[src/rtl/dlfloat_link_master.sv]
// Host-side link master for the DLFloat MAC pin interface: operand FIFO, a/b-word bus
// serialiser, and result byte reassembly with issue tagging. Optional macro LINK_PERF_CNT_EN.
module dlfloat_link_master #(
    parameter int DEPTH     = 4,
    parameter int RES_LAT   = 6,
    parameter int RX_PHASE0 = 0
) (
    input  logic                   clk,
    input  logic                   rst,
    input  logic                   in_valid,
    output logic                   in_ready,
    input  logic [15:0]            in_a,
    input  logic [15:0]            in_b,
    output logic [15:0]            link_data,
    output logic                   link_phase,
    input  logic [7:0]             res_byte,
    output logic                   res_valid,
    output logic [15:0]            res_data,
    output logic                   res_tag,
    output logic [$clog2(DEPTH):0] fifo_level
`ifdef LINK_PERF_CNT_EN
    ,
    output logic [15:0]            pair_cnt,
    output logic [15:0]            idle_cnt
`endif
);

    localparam int AW = $clog2(DEPTH);
    localparam int LW = AW + 1;

    typedef enum logic {
        PH_A = 1'b0,
        PH_B = 1'b1
    } tx_state_t;

    // Operand FIFO storage and pointers (DEPTH is a power of two, so pointers wrap naturally).
    logic [15:0]   r_mem_a [DEPTH];
    logic [15:0]   r_mem_b [DEPTH];
    logic [AW-1:0] r_wr_ptr;
    logic [AW-1:0] r_rd_ptr;
    logic [LW-1:0] r_count;

    tx_state_t     r_state;
    tx_state_t     w_state_nxt;
    logic [15:0]   r_link_data;
    logic          r_link_phase;
    logic [15:0]   r_b_hold;
    logic          r_pair_active;
    logic [RES_LAT:0] r_tag_dly;

    logic          r_rx_phase;
    logic [7:0]    r_low_hold;
    logic [15:0]   r_res_data;
    logic          r_res_valid;
    logic          r_res_tag;
    logic          r_pending;

    logic          w_full;
    logic          w_empty;
    logic          w_push;
    logic          w_pop;
    logic          w_issue;
    logic          w_tag_hit;
    logic [15:0]   w_link_nxt;
    logic [15:0]   w_b_hold_nxt;
    logic          w_pair_act_nxt;

    // Handshake: a pair transfers on any clock edge where in_valid && in_ready. in_ready
    // depends only on registered occupancy, so a same-cycle pop never frees a slot early.
    assign w_full   = (r_count == LW'(DEPTH));
    assign w_empty  = (r_count == '0);
    assign w_push   = in_valid && !w_full;
    assign in_ready = !w_full;

    always_ff @(posedge clk) begin
        if (w_push) begin
            r_mem_a[r_wr_ptr] <= in_a;
            r_mem_b[r_wr_ptr] <= in_b;
        end
    end

    always_ff @(posedge clk or posedge rst) begin
        if (rst) begin
            r_wr_ptr <= '0;
            r_rd_ptr <= '0;
            r_count  <= '0;
        end else begin
            if (w_push) r_wr_ptr <= r_wr_ptr + AW'(1);
            if (w_pop)  r_rd_ptr <= r_rd_ptr + AW'(1);
            case ({w_push, w_pop})
                2'b10:   r_count <= r_count + LW'(1);
                2'b01:   r_count <= r_count - LW'(1);
                default: r_count <= r_count;
            endcase
        end
    end

    // TX phase runs free from reset so it stays locked to the MAC's own capture phase.
    always_ff @(posedge clk or posedge rst) begin
        if (rst) r_state <= PH_A;
        else     r_state <= w_state_nxt;
    end

    always_comb begin
        w_state_nxt    = PH_A;
        w_pop          = 1'b0;
        w_issue        = 1'b0;
        w_link_nxt     = 16'h0000;
        w_b_hold_nxt   = r_b_hold;
        w_pair_act_nxt = r_pair_active;
        case (r_state)
            PH_A: begin
                w_state_nxt = PH_B;
                if (!w_empty) begin
                    w_pop          = 1'b1;
                    w_link_nxt     = r_mem_a[r_rd_ptr];
                    w_b_hold_nxt   = r_mem_b[r_rd_ptr];
                    w_pair_act_nxt = 1'b1;
                end else begin
                    w_b_hold_nxt   = 16'h0000;
                    w_pair_act_nxt = 1'b0;
                end
            end
            PH_B: begin
                w_state_nxt = PH_A;
                w_link_nxt  = r_b_hold;
                w_issue     = r_pair_active;
            end
            default: w_state_nxt = PH_A;
        endcase
    end

    always_ff @(posedge clk or posedge rst) begin
        if (rst) begin
            r_link_data   <= 16'h0000;
            r_link_phase  <= 1'b0;
            r_b_hold      <= 16'h0000;
            r_pair_active <= 1'b0;
        end else begin
            r_link_data   <= w_link_nxt;
            r_link_phase  <= (r_state == PH_B);
            r_b_hold      <= w_b_hold_nxt;
            r_pair_active <= w_pair_act_nxt;
        end
    end

    // Bit 0 lines up with the b-word on the bus; bit RES_LAT with the first result byte it affects.
    always_ff @(posedge clk or posedge rst) begin
        if (rst) r_tag_dly <= '0;
        else     r_tag_dly <= {r_tag_dly[RES_LAT-1:0], w_issue};
    end

    assign w_tag_hit = r_tag_dly[RES_LAT];

    always_ff @(posedge clk or posedge rst) begin
        if (rst) begin
            r_rx_phase  <= 1'(RX_PHASE0);
            r_low_hold  <= 8'h00;
            r_res_data  <= 16'h0000;
            r_res_valid <= 1'b0;
            r_res_tag   <= 1'b0;
            r_pending   <= 1'b0;
        end else begin
            r_rx_phase <= ~r_rx_phase;
            if (r_rx_phase) begin
                r_res_data  <= {res_byte, r_low_hold};
                r_res_valid <= 1'b1;
                r_res_tag   <= r_pending | w_tag_hit;
                r_pending   <= 1'b0;
            end else begin
                r_low_hold  <= res_byte;
                r_res_valid <= 1'b0;
                r_res_tag   <= 1'b0;
                r_pending   <= r_pending | w_tag_hit;
            end
        end
    end

    assign link_data  = r_link_data;
    assign link_phase = r_link_phase;
    assign res_valid  = r_res_valid;
    assign res_data   = r_res_data;
    assign res_tag    = r_res_tag;
    assign fifo_level = r_count;

`ifdef LINK_PERF_CNT_EN
    logic [15:0] r_pair_cnt;
    logic [15:0] r_idle_cnt;

    always_ff @(posedge clk or posedge rst) begin
        if (rst) begin
            r_pair_cnt <= 16'h0000;
            r_idle_cnt <= 16'h0000;
        end else if (r_state == PH_A) begin
            if (w_pop) r_pair_cnt <= r_pair_cnt + 16'd1;
            else       r_idle_cnt <= r_idle_cnt + 16'd1;
        end
    end

    assign pair_cnt = r_pair_cnt;
    assign idle_cnt = r_idle_cnt;
`endif

endmodule

[config.mk]
export PLATFORM = ihp-sg13g2
export DESIGN_NAME = dlfloat_link_master
export DESIGN_NICKNAME = d
export VERILOG_FILES = /design/src/rtl/dlfloat_link_master.sv
export SDC_FILE = /design/constraint.sdc
export NUM_CORES = 1
export LEC_CHECK = 0
export BUFFER_PORTS_ARGS = -buffer_cell sg13g2_buf_4
export CORE_UTILIZATION = 35
export DETAILED_ROUTE_END_ITERATION = 12
export PLACE_DENSITY_LB_ADDON = 0.05
export SYNTH_ARGS = -nofsm -noshare
export SYNTH_HDL_FRONTEND = slang
export SYNTH_SLANG_ARGS = --single-unit
[constraint.sdc]
create_clock -name clk -period 1.9 [get_ports clk]
set_input_delay 0.19 -clock clk [delete_from_list [all_inputs] [get_ports clk]]
set_output_delay 0.19 -clock clk [all_outputs]
set_load 0.05 [all_outputs]
==> results.yml, run 1 <==
synth:
  ys_ff_latch: 205
  netlist.area_leader.share_pct: 63.9
  yosys-top-cells-area: "dfrbpq_1, mux2_1, mux4_1, buf_16, a22oi_1"
  avgSynthCellArea_um2: 29.5
  ys_types: 30
  ys_warn_count: 1
  synth_top_area_cell: "dfrbpq_1"
  syn_inst: 532
  seq_area_frac_synth_pct: 63.9
  netlist_area_um2: 15700
die:
  pin_count: 82
  die_h_um: 247
  n_tap_cell: 0
  rows: 55
  start_util_pct: 35.8
  dieArea_um2: 61000
  die_x_um: 247
  fp.coreArea_um2: 43900
routing:
  vias: 4665
  wl_per_cell_um: 33.4
  drtIter0Drc: 132
  dr.pass1.iters: 4
  ant_nets: 0
  drt_wl_total_um: 26600
  drc: 0
  viasPerCell: 5.85
worst_setup_path:
  cp_cell_sequence: "nor2_2, nand2_2, and4_1, buf_2, buf_1, mux2_1"
  path_buf_inv: 2
  slowest_delay_ns: 0.33
  criticalPathCategory: "flop to flop"
  rr_worst_depth: 6
  critPathCaptureType: "flop"
  critPathTopFamily: "simple AND/OR/NAND/NOR gates"
  critical-path-slowest-cell: "and4_1"
  arrival_ns: 1.66
  cp.required_ns: 2.08
  critPathMaxFanout: 8
  reg2reg_to: "r_mem_b[1][4]$_DFFE_PP_"
  crit_cells: 6
  reg2reg_from: "fifo_level[0]$_DFFE_PP0P_"
  regToRegSetupSlack_ns: 0.41
  cp-start-kind: "flop"
clock_network:
  numCtsBuffers: 31
  ctsLongestPathBuffers: 3
  root_buffer: "buf_8"
  clk_latency_ns: 0.30
  postCtsHoldBufs: 0
  clock-sinks: 205
  cts_tree: "done"
  cts_resized: 0
  clk_pin_slew_worst_paths_ns: 0.03
  post_cts.repair.setup_buffers: 0
  cts_htree_levels: 2
grt:
  grt_max_degree: 9
  metal2_usage_pct: 13.6
  grt_usage_pct: 5.88
  antenna_found_initial: 0
  gr-usage-metal3_pct: 10.2
  grt_overflow_total: 0
  grt_pass1_wl_um: 41100
  grt.busiest_layer: "Metal2"
  grt_pass1_vias: 5417
  use_metal4_pct: 0
sta:
  setup_viol: 0
  layout_min_cycle_time_ns: 1.49
  drv_slew: 0
  max_freq_ghz: 0.673
  rsz0062_at_grt: "no"
  fanout_violations: 0
  period_share_pct: 78.3
  tns_ns: 0
  slew_headroom_pct: 86.7
  hold_viol: 0
  worstMarginPinSlew_ns: 0.333
  finalClockSkew_ns: 0.00930
placed_design:
  dp_hpwl_um: 19900
  portBuffers: 81
  placed_cells: 763
  place.gp.congestion: 0.471
hold_path:
  whs_path_depth: 2
  worstHoldStart: "res_byte[0]"
  hold_class: "input port to flop"
  min_to: "r_low_hold[0]$_DFFE_PP0N_"
cells_and_area:
  diodes: 0
  final_cell_mix: "dfrbpq_1, mux2_1, tiehi, buf_4, buf_1"
  final_nets: 839
  mostFrequentLayoutCell: "dfrbpq_1"
  layoutNonFillerInstCount: 797
  layout-drive-gt1-share_pct: 15.7
  syn_to_final_growth_pct: 20.2
status:
  status: "finished, final reports clean"
power_and_ir_drop:
  p_leak_nw: 1710
  peakVddDrop_mv: 17.6
  power_density_nw_per_um2: 852
run:
  maxCapViolations: 0
logic make-up after synthesis:
group	after synthesis	synth area share (%)
buf+inv	75	6.22
compound gates	38	2.59
simple gates	23	1.37
xor+xnor	6	0.554
flops	205	63.9
mux	184	25.3
other cells	1	0.0462
cell usage after synthesis:
master	n
nand4_1	1
dfrbpq_1	205
mux4_1	32
nor2b_1	1
nand2_1	3
buf_16	9
and2_1	2
mux2_1	150
a221oi_1	1
and4_1	1
buf_1	8
o21ai_1	2
a22oi_1	32
and3_1	1
a21oi_1	3
nor4_1	1
tiehi	1
xor2_1	2
xnor2_1	4
nor2_2	1
mux2_2	2
inv_1	38
buf_8	7
nand3_1	3
nand2_2	1
or2_1	1
buf_2	9
and4_2	1
nor2_1	6
buf_4	4
registers in the layout, indices dropped and copies added, names as in the netlist, 2 cells and up:
signal      count
r_mem_b        64
r_wr_ptr        2
r_rd_ptr        2
r_b_hold       16
r_tag_dly       7
res_data       16
link_data      16
r_mem_a        64
r_low_hold      8
fifo_level      3
routing by layer:
layer / wire length (µm) / vias up
Metal1: - / 2525
Metal2: 13700 / 2129
Metal3: 12800 / 11
Metal4: 114 / 0
Metal5: 0 / -
stage by stage:
step | cell area, µm² | power [mW] | hold WS [ns] | utilization (%) | setup WS, ns
3_3_place_gp | 17500 | 12.6 | 0.186 | 39.8 | 0.454
6_report | 18900 | 16.1 | 0.0877 | 43.0 | 0.413
2_1_floorplan | 16600 | 11.8 | 0.184 | - | 0.164
3_5_place_dp | 17500 | 12.7 | 0.185 | 39.8 | 0.409
5_1_grt | 18900 | 16.8 | 0.0450 | 43.0 | 0.288
4_1_cts | 18900 | 16.3 | 0.0570 | 43.0 | 0.392
power by group:
group	total [mW]	switching, mW	internal, mW
Combinational	3.61	1.47	2.14
Clock	3.60	1.24	2.36
Sequential	8.90	0.616	8.28
worst register-to-register path: stages (launching register included):
cell	delay, ns
dfrbpq_1	0.24
nor2_2	0.09
nand2_2	0.09
and4_1	0.33
buf_2	0.20
buf_1	0.21
mux2_1	0.20
worst max path at each step:
| stage | from | endpoint | slack [ns] |
|---|---|---|---|
| detailed placement | fifo_level[1]$_DFFE_PP0P_ | r_mem_b[1][4]$_DFFE_PP_ | 0.41 |
| global placement | fifo_level[0]$_DFFE_PP0P_ | r_mem_b[1][1]$_DFFE_PP_ | 0.45 |
| CTS | fifo_level[0]$_DFFE_PP0P_ | r_mem_a[1][0]$_DFFE_PP_ | 0.39 |
| floorplan | rst | fifo_level[0]$_DFFE_PP0P_ | 0.16 |
| finish | fifo_level[0]$_DFFE_PP0P_ | r_mem_b[1][4]$_DFFE_PP_ | 0.41 |
| global route | fifo_level[0]$_DFFE_PP0P_ | r_mem_a[1][0]$_DFFE_PP_ | 0.29 |
layout make-up:
| cell class | instances | area (µm²) |
|---|---|---|
| Inverter | 38 | 207 |
| Timing Repair Buffer | 141 | 1620 |
| Multi-Input combinational cell | 251 | 4690 |
| Tie cell | 128 | 929 |
| Sequential cell | 205 | 10000 |
| Fill cell | 2466 | 25000 |
| Clock buffer | 34 | 1410 |
Note: power is estimated with default switching activity, not from simulation.
==> run 2, diff against run 1 <==
==> constraint.sdc (replaced) <==
create_clock -name clk -period 1.3 [get_ports clk]
set_input_delay 0.13 -clock clk [delete_from_list [all_inputs] [get_ports clk]]
set_output_delay 0.13 -clock clk [all_outputs]
set_load 0.05 [all_outputs]
==> run 2 against run 1 <==
  * Sequential share of layout area fell by 0.77 points
  * Worst setup slack got worse by 0.28 ns
  * Maximum frequency is 28% higher
  * Core utilization up 0.63 points
==> results.yml, run 2 (synthesis gave the netlist of run 1 again) <==
clock_network:
  numCtsBuffers: 31
  clk_pin_slew_worst_paths_ns: 0.03
  cts_resized: 0
  clk_latency_ns: 0.30
  clock-sinks: 205
  post_cts.repair.setup_buffers: 0
  ctsLongestPathBuffers: 3
  cts_htree_levels: 2
  cts_tree: "done"
  root_buffer: "buf_8"
power_and_ir_drop:
  peakVddDrop_mv: 16.7
  power_mw: 23.7
  p_leak_nw: 1700
  p_clk_share_pct: 22.3
  power_density_nw_per_um2: 1230
  p_comb_share_pct: 22.8
  p_seq_share_pct: 55.0
  power.switching_mw: 4.89
  internal-power_mw: 18.8
  swShare_pct: 20.7
cells_and_area:
  multi_input_area_um2: 4690
  fillCellCount: 2453
  final_cell_mix: "dfrbpq_1, mux2_1, tiehi, buf_4, buf_1"
  syn_to_final_growth_pct: 22.0
  final_nets: 858
  register_area_um2: 10000
  final_core_util_pct: 43.7
  mostFrequentLayoutCell: "dfrbpq_1"
  reg_top3: "r_mem_a: 64 flops, r_mem_b: 64 flops"
  layout-drive-gt1-share_pct: 18.0
  diodes: 0
sta:
  fanout_violations: 0
  drv_slew: 0
  layout_min_cycle_time_ns: 1.16
  hold_ws_ns: 0.0325
  max_freq_ghz: 0.860
  tns_ns: 0
  rsz0062_at_grt: "no"
  finalClockSkew_ns: 0.00797
  setup_viol: 0
  hold_viol: 0
  period_share_pct: 89.4
  worstMarginPinSlew_ns: 0.287
  layout_setup_ws_ns: 0.138
  slew_headroom_pct: 88.5
placed_design:
  place.gp.congestion: 0.496
  dp_hpwl_um: 20000
  portBuffers: 81
  preCtsSetupSlack_ns: 0.0793
grt:
  antenna_found_initial: 0
  grt_max_degree: 9
  grt_pass1_wl_um: 40300
  grt_overflow_total: 0
  grt_usage_pct: 5.73
  grt_pass1_vias: 5427
worst_setup_path:
  criticalPathCategory: "flop to flop"
  cp.required_ns: 1.48
  arrival_ns: 1.34
  critPathCaptureType: "flop"
  cp-start-kind: "flop"
  critPathMaxFanout: 8
die:
  dieArea_um2: 61000
  rows: 55
  pin_count: 82
  n_tap_cell: 0
  die_x_um: 247
  start_util_pct: 35.8
  die_h_um: 247
  fp.coreArea_um2: 43900
hold_path:
  hold_class: "input port to flop"
routing:
  ant_nets: 0
  drtIter0Drc: 121
  wl_per_cell_um: 32.5
  drc: 0
  drt_wl_total_um: 26500
  vias: 4682
  dr.pass1.iters: 4
  viasPerCell: 5.74
run:
  maxCapViolations: 0
status:
  status: "finished, final reports clean"
run 2: final timing paths:
kind	start	end	slack, ns	depth (start not counted)
hold reg to reg	r_tag_dly[0]$_DFF_PP0_	r_tag_dly[1]$_DFF_PP0_	0.19	0
max in group asynchronous	rst	fifo_level[0]$_DFFE_PP0P_	0.78	4
setup / recovery	r_wr_ptr[0]$_DFFE_PP0P_	r_mem_b[2][13]$_DFFE_PP_	0.14	4
min in group asynchronous	rst	res_tag$_DFF_PP0_	0.08	2
hold / removal	res_byte[7]	res_data[15]$_DFFE_PP0P_	0.03	2
setup reg to reg	r_wr_ptr[0]$_DFFE_PP0P_	r_mem_b[2][13]$_DFFE_PP_	0.14	4
run 2: final cells by class:
| class | count | share of cell area [%] |
|---|---|---|
| sequential | 205 | 52.4 |
| multi-input combinational | 251 | 24.5 |
| timing repair buffer | 160 | 9.89 |
| clock buffer | 34 | 7.36 |
| tie | 128 | 4.84 |
| inverter | 38 | 1.09 |
run 2: power groups by stage:
stage	Combinational, mW	Clock (mW)	Sequential (mW)
after global routing	5.82	5.57	13.2
final	5.39	5.27	13.0
after detailed placement	5.45	0	13.1
after global placement	5.44	0	13.1
after CTS	5.49	5.36	13.1
after floorplan	4.07	0	13.2
run 2: through the flow:
step,area (µm²),instances
3_5_place_dp,17700,775
2_1_floorplan,16600,659
5_1_grt,19200,816
4_1_cts,19100,812
3_3_place_gp,17700,775
6_report,19200,816
run 2: layer usage:
metal   routed length [µm]  GRT usage (%)
Metal2               13700           13.2
Metal5                   0              0
Metal3               12800           10.0
Metal4                  42              0
run 2: critical path, stage by stage, from the launching register on:
cell	delay (ns)
dfrbpq_1	0.21
nor2b_1	0.09
and3_1	0.33
buf_2	0.23
mux2_1	0.18
run 2: what timing repair did:
| action | CTS | global route |
|---|---|---|
| hold endpoints to repair | 4 | 6 |
| hold buffers | 3 | 4 |
| endpoints found under the setup margin | 0 | 0 |
==> run 3, diff against run 2 <==
--- a/config.mk
+++ b/config.mk
@@ -7,8 +7,10 @@
 export LEC_CHECK = 0
 export BUFFER_PORTS_ARGS = -buffer_cell sg13g2_buf_4
 export CORE_UTILIZATION = 35
+export CTS_BUF_LIST = sg13g2_buf_8
 export DETAILED_ROUTE_END_ITERATION = 12
 export PLACE_DENSITY_LB_ADDON = 0.05
+export SKIP_CTS_REPAIR_TIMING = 1
 export SYNTH_ARGS = -nofsm -noshare
 export SYNTH_HDL_FRONTEND = slang
 export SYNTH_SLANG_ARGS = --single-unit
==> run 3 against run 2 <==
  * Power down 7.6%
  * Register-to-register slack about the same
  * Non-clock buffer count down 7
  * Global-route usage about the same
  * Largest cell class unchanged
  * Highest routed layer unchanged
==> results.yml, run 3 (synthesis gave the netlist of run 1 again) <==
status:
  status: "finished, final reports clean"
routing:
  wl_per_cell_um: 32.9
  vias: 4645
  wl_metal4_um: 3
  wl_metal3_um: 12800
  drc: 0
  drtIter0Drc: 137
  wl_metal2_um: 13800
  drt_wl_total_um: 26600
  viasPerCell: 5.74
  dr.pass1.iters: 4
  ant_nets: 0
placed_design:
  place.gp.congestion: 0.496
  placed_cells: 775
  dp_hpwl_um: 20000
  post_dp_cell_area_um2: 17700
  portBuffers: 81
grt:
  use_metal4_pct: 0
  grt_overflow_total: 0
  antenna_found_initial: 0
  grt_usage_pct: 5.74
  grt_pass1_vias: 5434
  grt_max_degree: 9
  grt.busiest_layer: "Metal2"
  gr-usage-metal3_pct: 10.1
  metal2_usage_pct: 13.2
  grt_pass1_wl_um: 40300
power_and_ir_drop:
  power.switching_mw: 4.63
  p_clk_share_pct: 15.9
  p_comb_share_pct: 24.6
  p_leak_nw: 1720
  internal-power_mw: 17.2
  peakVddDrop_mv: 13.8
  swShare_pct: 21.2
  power_density_nw_per_um2: 1180
  p_seq_share_pct: 59.4
die:
  start_util_pct: 35.8
  die_h_um: 247
  rows: 55
  n_tap_cell: 0
  pin_count: 82
  dieArea_um2: 61000
  die_x_um: 247
  fp.coreArea_um2: 43900
clock_network:
  numCtsBuffers: 31
  clk_latency_ns: 0.27
  root_buffer: "buf_8"
  clk_pin_slew_worst_paths_ns: 0.03
  cts_tree: "done"
  clock-sinks: 205
  ctsLongestPathBuffers: 3
  cts_htree_levels: 2
sta:
  setup_viol: 0
  drv_slew: 0
  tns_ns: 0
  hold_viol: 0
  max_freq_ghz: 0.863
  fanout_violations: 0
  layout_min_cycle_time_ns: 1.16
  slew_headroom_pct: 88.7
  period_share_pct: 89.2
  finalClockSkew_ns: 0.00454
  rsz0062_at_grt: "no"
  worstMarginPinSlew_ns: 0.283
worst_setup_path:
  path_buf_inv: 1
  critPathCaptureType: "flop"
  cp.required_ns: 1.45
  critPathMaxFanout: 8
  critical-path-slowest-cell: "and3_1"
  critPathTopFamily: "simple AND/OR/NAND/NOR gates"
  cp-start-kind: "flop"
  arrival_ns: 1.31
  criticalPathCategory: "flop to flop"
  cp_cell_sequence: "nor2b_1, and3_1, buf_2, mux2_1"
  slowest_delay_ns: 0.33
  reg2reg_from: "r_wr_ptr[0]$_DFFE_PP0P_"
  crit_start: "r_wr_ptr[0]$_DFFE_PP0P_"
cells_and_area:
  diodes: 0
  fin_area_um2: 18500
  final_cell_mix: "dfrbpq_1, mux2_1, tiehi, buf_4, buf_1"
  mostFrequentLayoutCell: "dfrbpq_1"
  layout-drive-gt1-share_pct: 18.2
  reg_top3: "r_mem_a: 64 flops, r_mem_b: 64 flops"
  layoutNonFillerInstCount: 809
  syn_to_final_growth_pct: 17.4
  final_core_util_pct: 42.0
  final_nets: 851
hold_path:
  worstHoldStart: "res_byte[6]"
  hold_class: "input port to flop"
run:
  maxCapViolations: 0
## run 3: power by group through the flow
stage               clock network, mW  logic [mW]  registers (mW)
floorplan                           0        4.07            13.2
global placement                    0        5.44            13.1
detailed placement                  0        5.45            13.1
CTS                              3.57        5.49            13.0
global route                     3.77        5.81            13.2
finish                           3.49        5.38            13.0
## run 3: final timing paths
| path | slack, ns | endpoint | cells past startpoint |
|---|---|---|---|
| hold / removal | 0.06 | r_low_hold[6]$_DFFE_PP0N_ | 2 |
| min in group asynchronous | 0.11 | res_tag$_DFF_PP0_ | 2 |
| max in group asynchronous | 0.75 | fifo_level[0]$_DFFE_PP0P_ | 4 |
| setup / recovery | 0.14 | r_mem_b[2][14]$_DFFE_PP_ | 4 |
| setup reg to reg | 0.14 | r_mem_b[2][14]$_DFFE_PP_ | 4 |
| hold reg to reg | 0.19 | r_tag_dly[3]$_DFF_PP0_ | 0 |
## run 3: layout make-up
type                            count  area [µm²]
Fill cell                        2511       25500
Tie cell                          128         929
Multi-Input combinational cell    251        4690
Clock buffer                       34         802
Sequential cell                   205       10000
Inverter                           38         209
Timing Repair Buffer              153        1780
## run 3: layer usage
metal   vias up  part of all wire, %
Metal1     2541                    -
Metal2     2102                   52
Metal3        2                   48
Metal4        0                0.011
Metal5        -                    0
## run 3: metrics by stage
stage                     hold slack [ns]  total power [mW]  worst slack (ns)
final                              0.0581              21.9             0.141
after floorplan                     0.184              17.2            0.0136
after global routing               0.0199              22.8            0.0475
after detailed placement            0.187              18.6            0.0793
after global placement              0.187              18.5            0.0915
after CTS                          0.0312              22.1             0.118
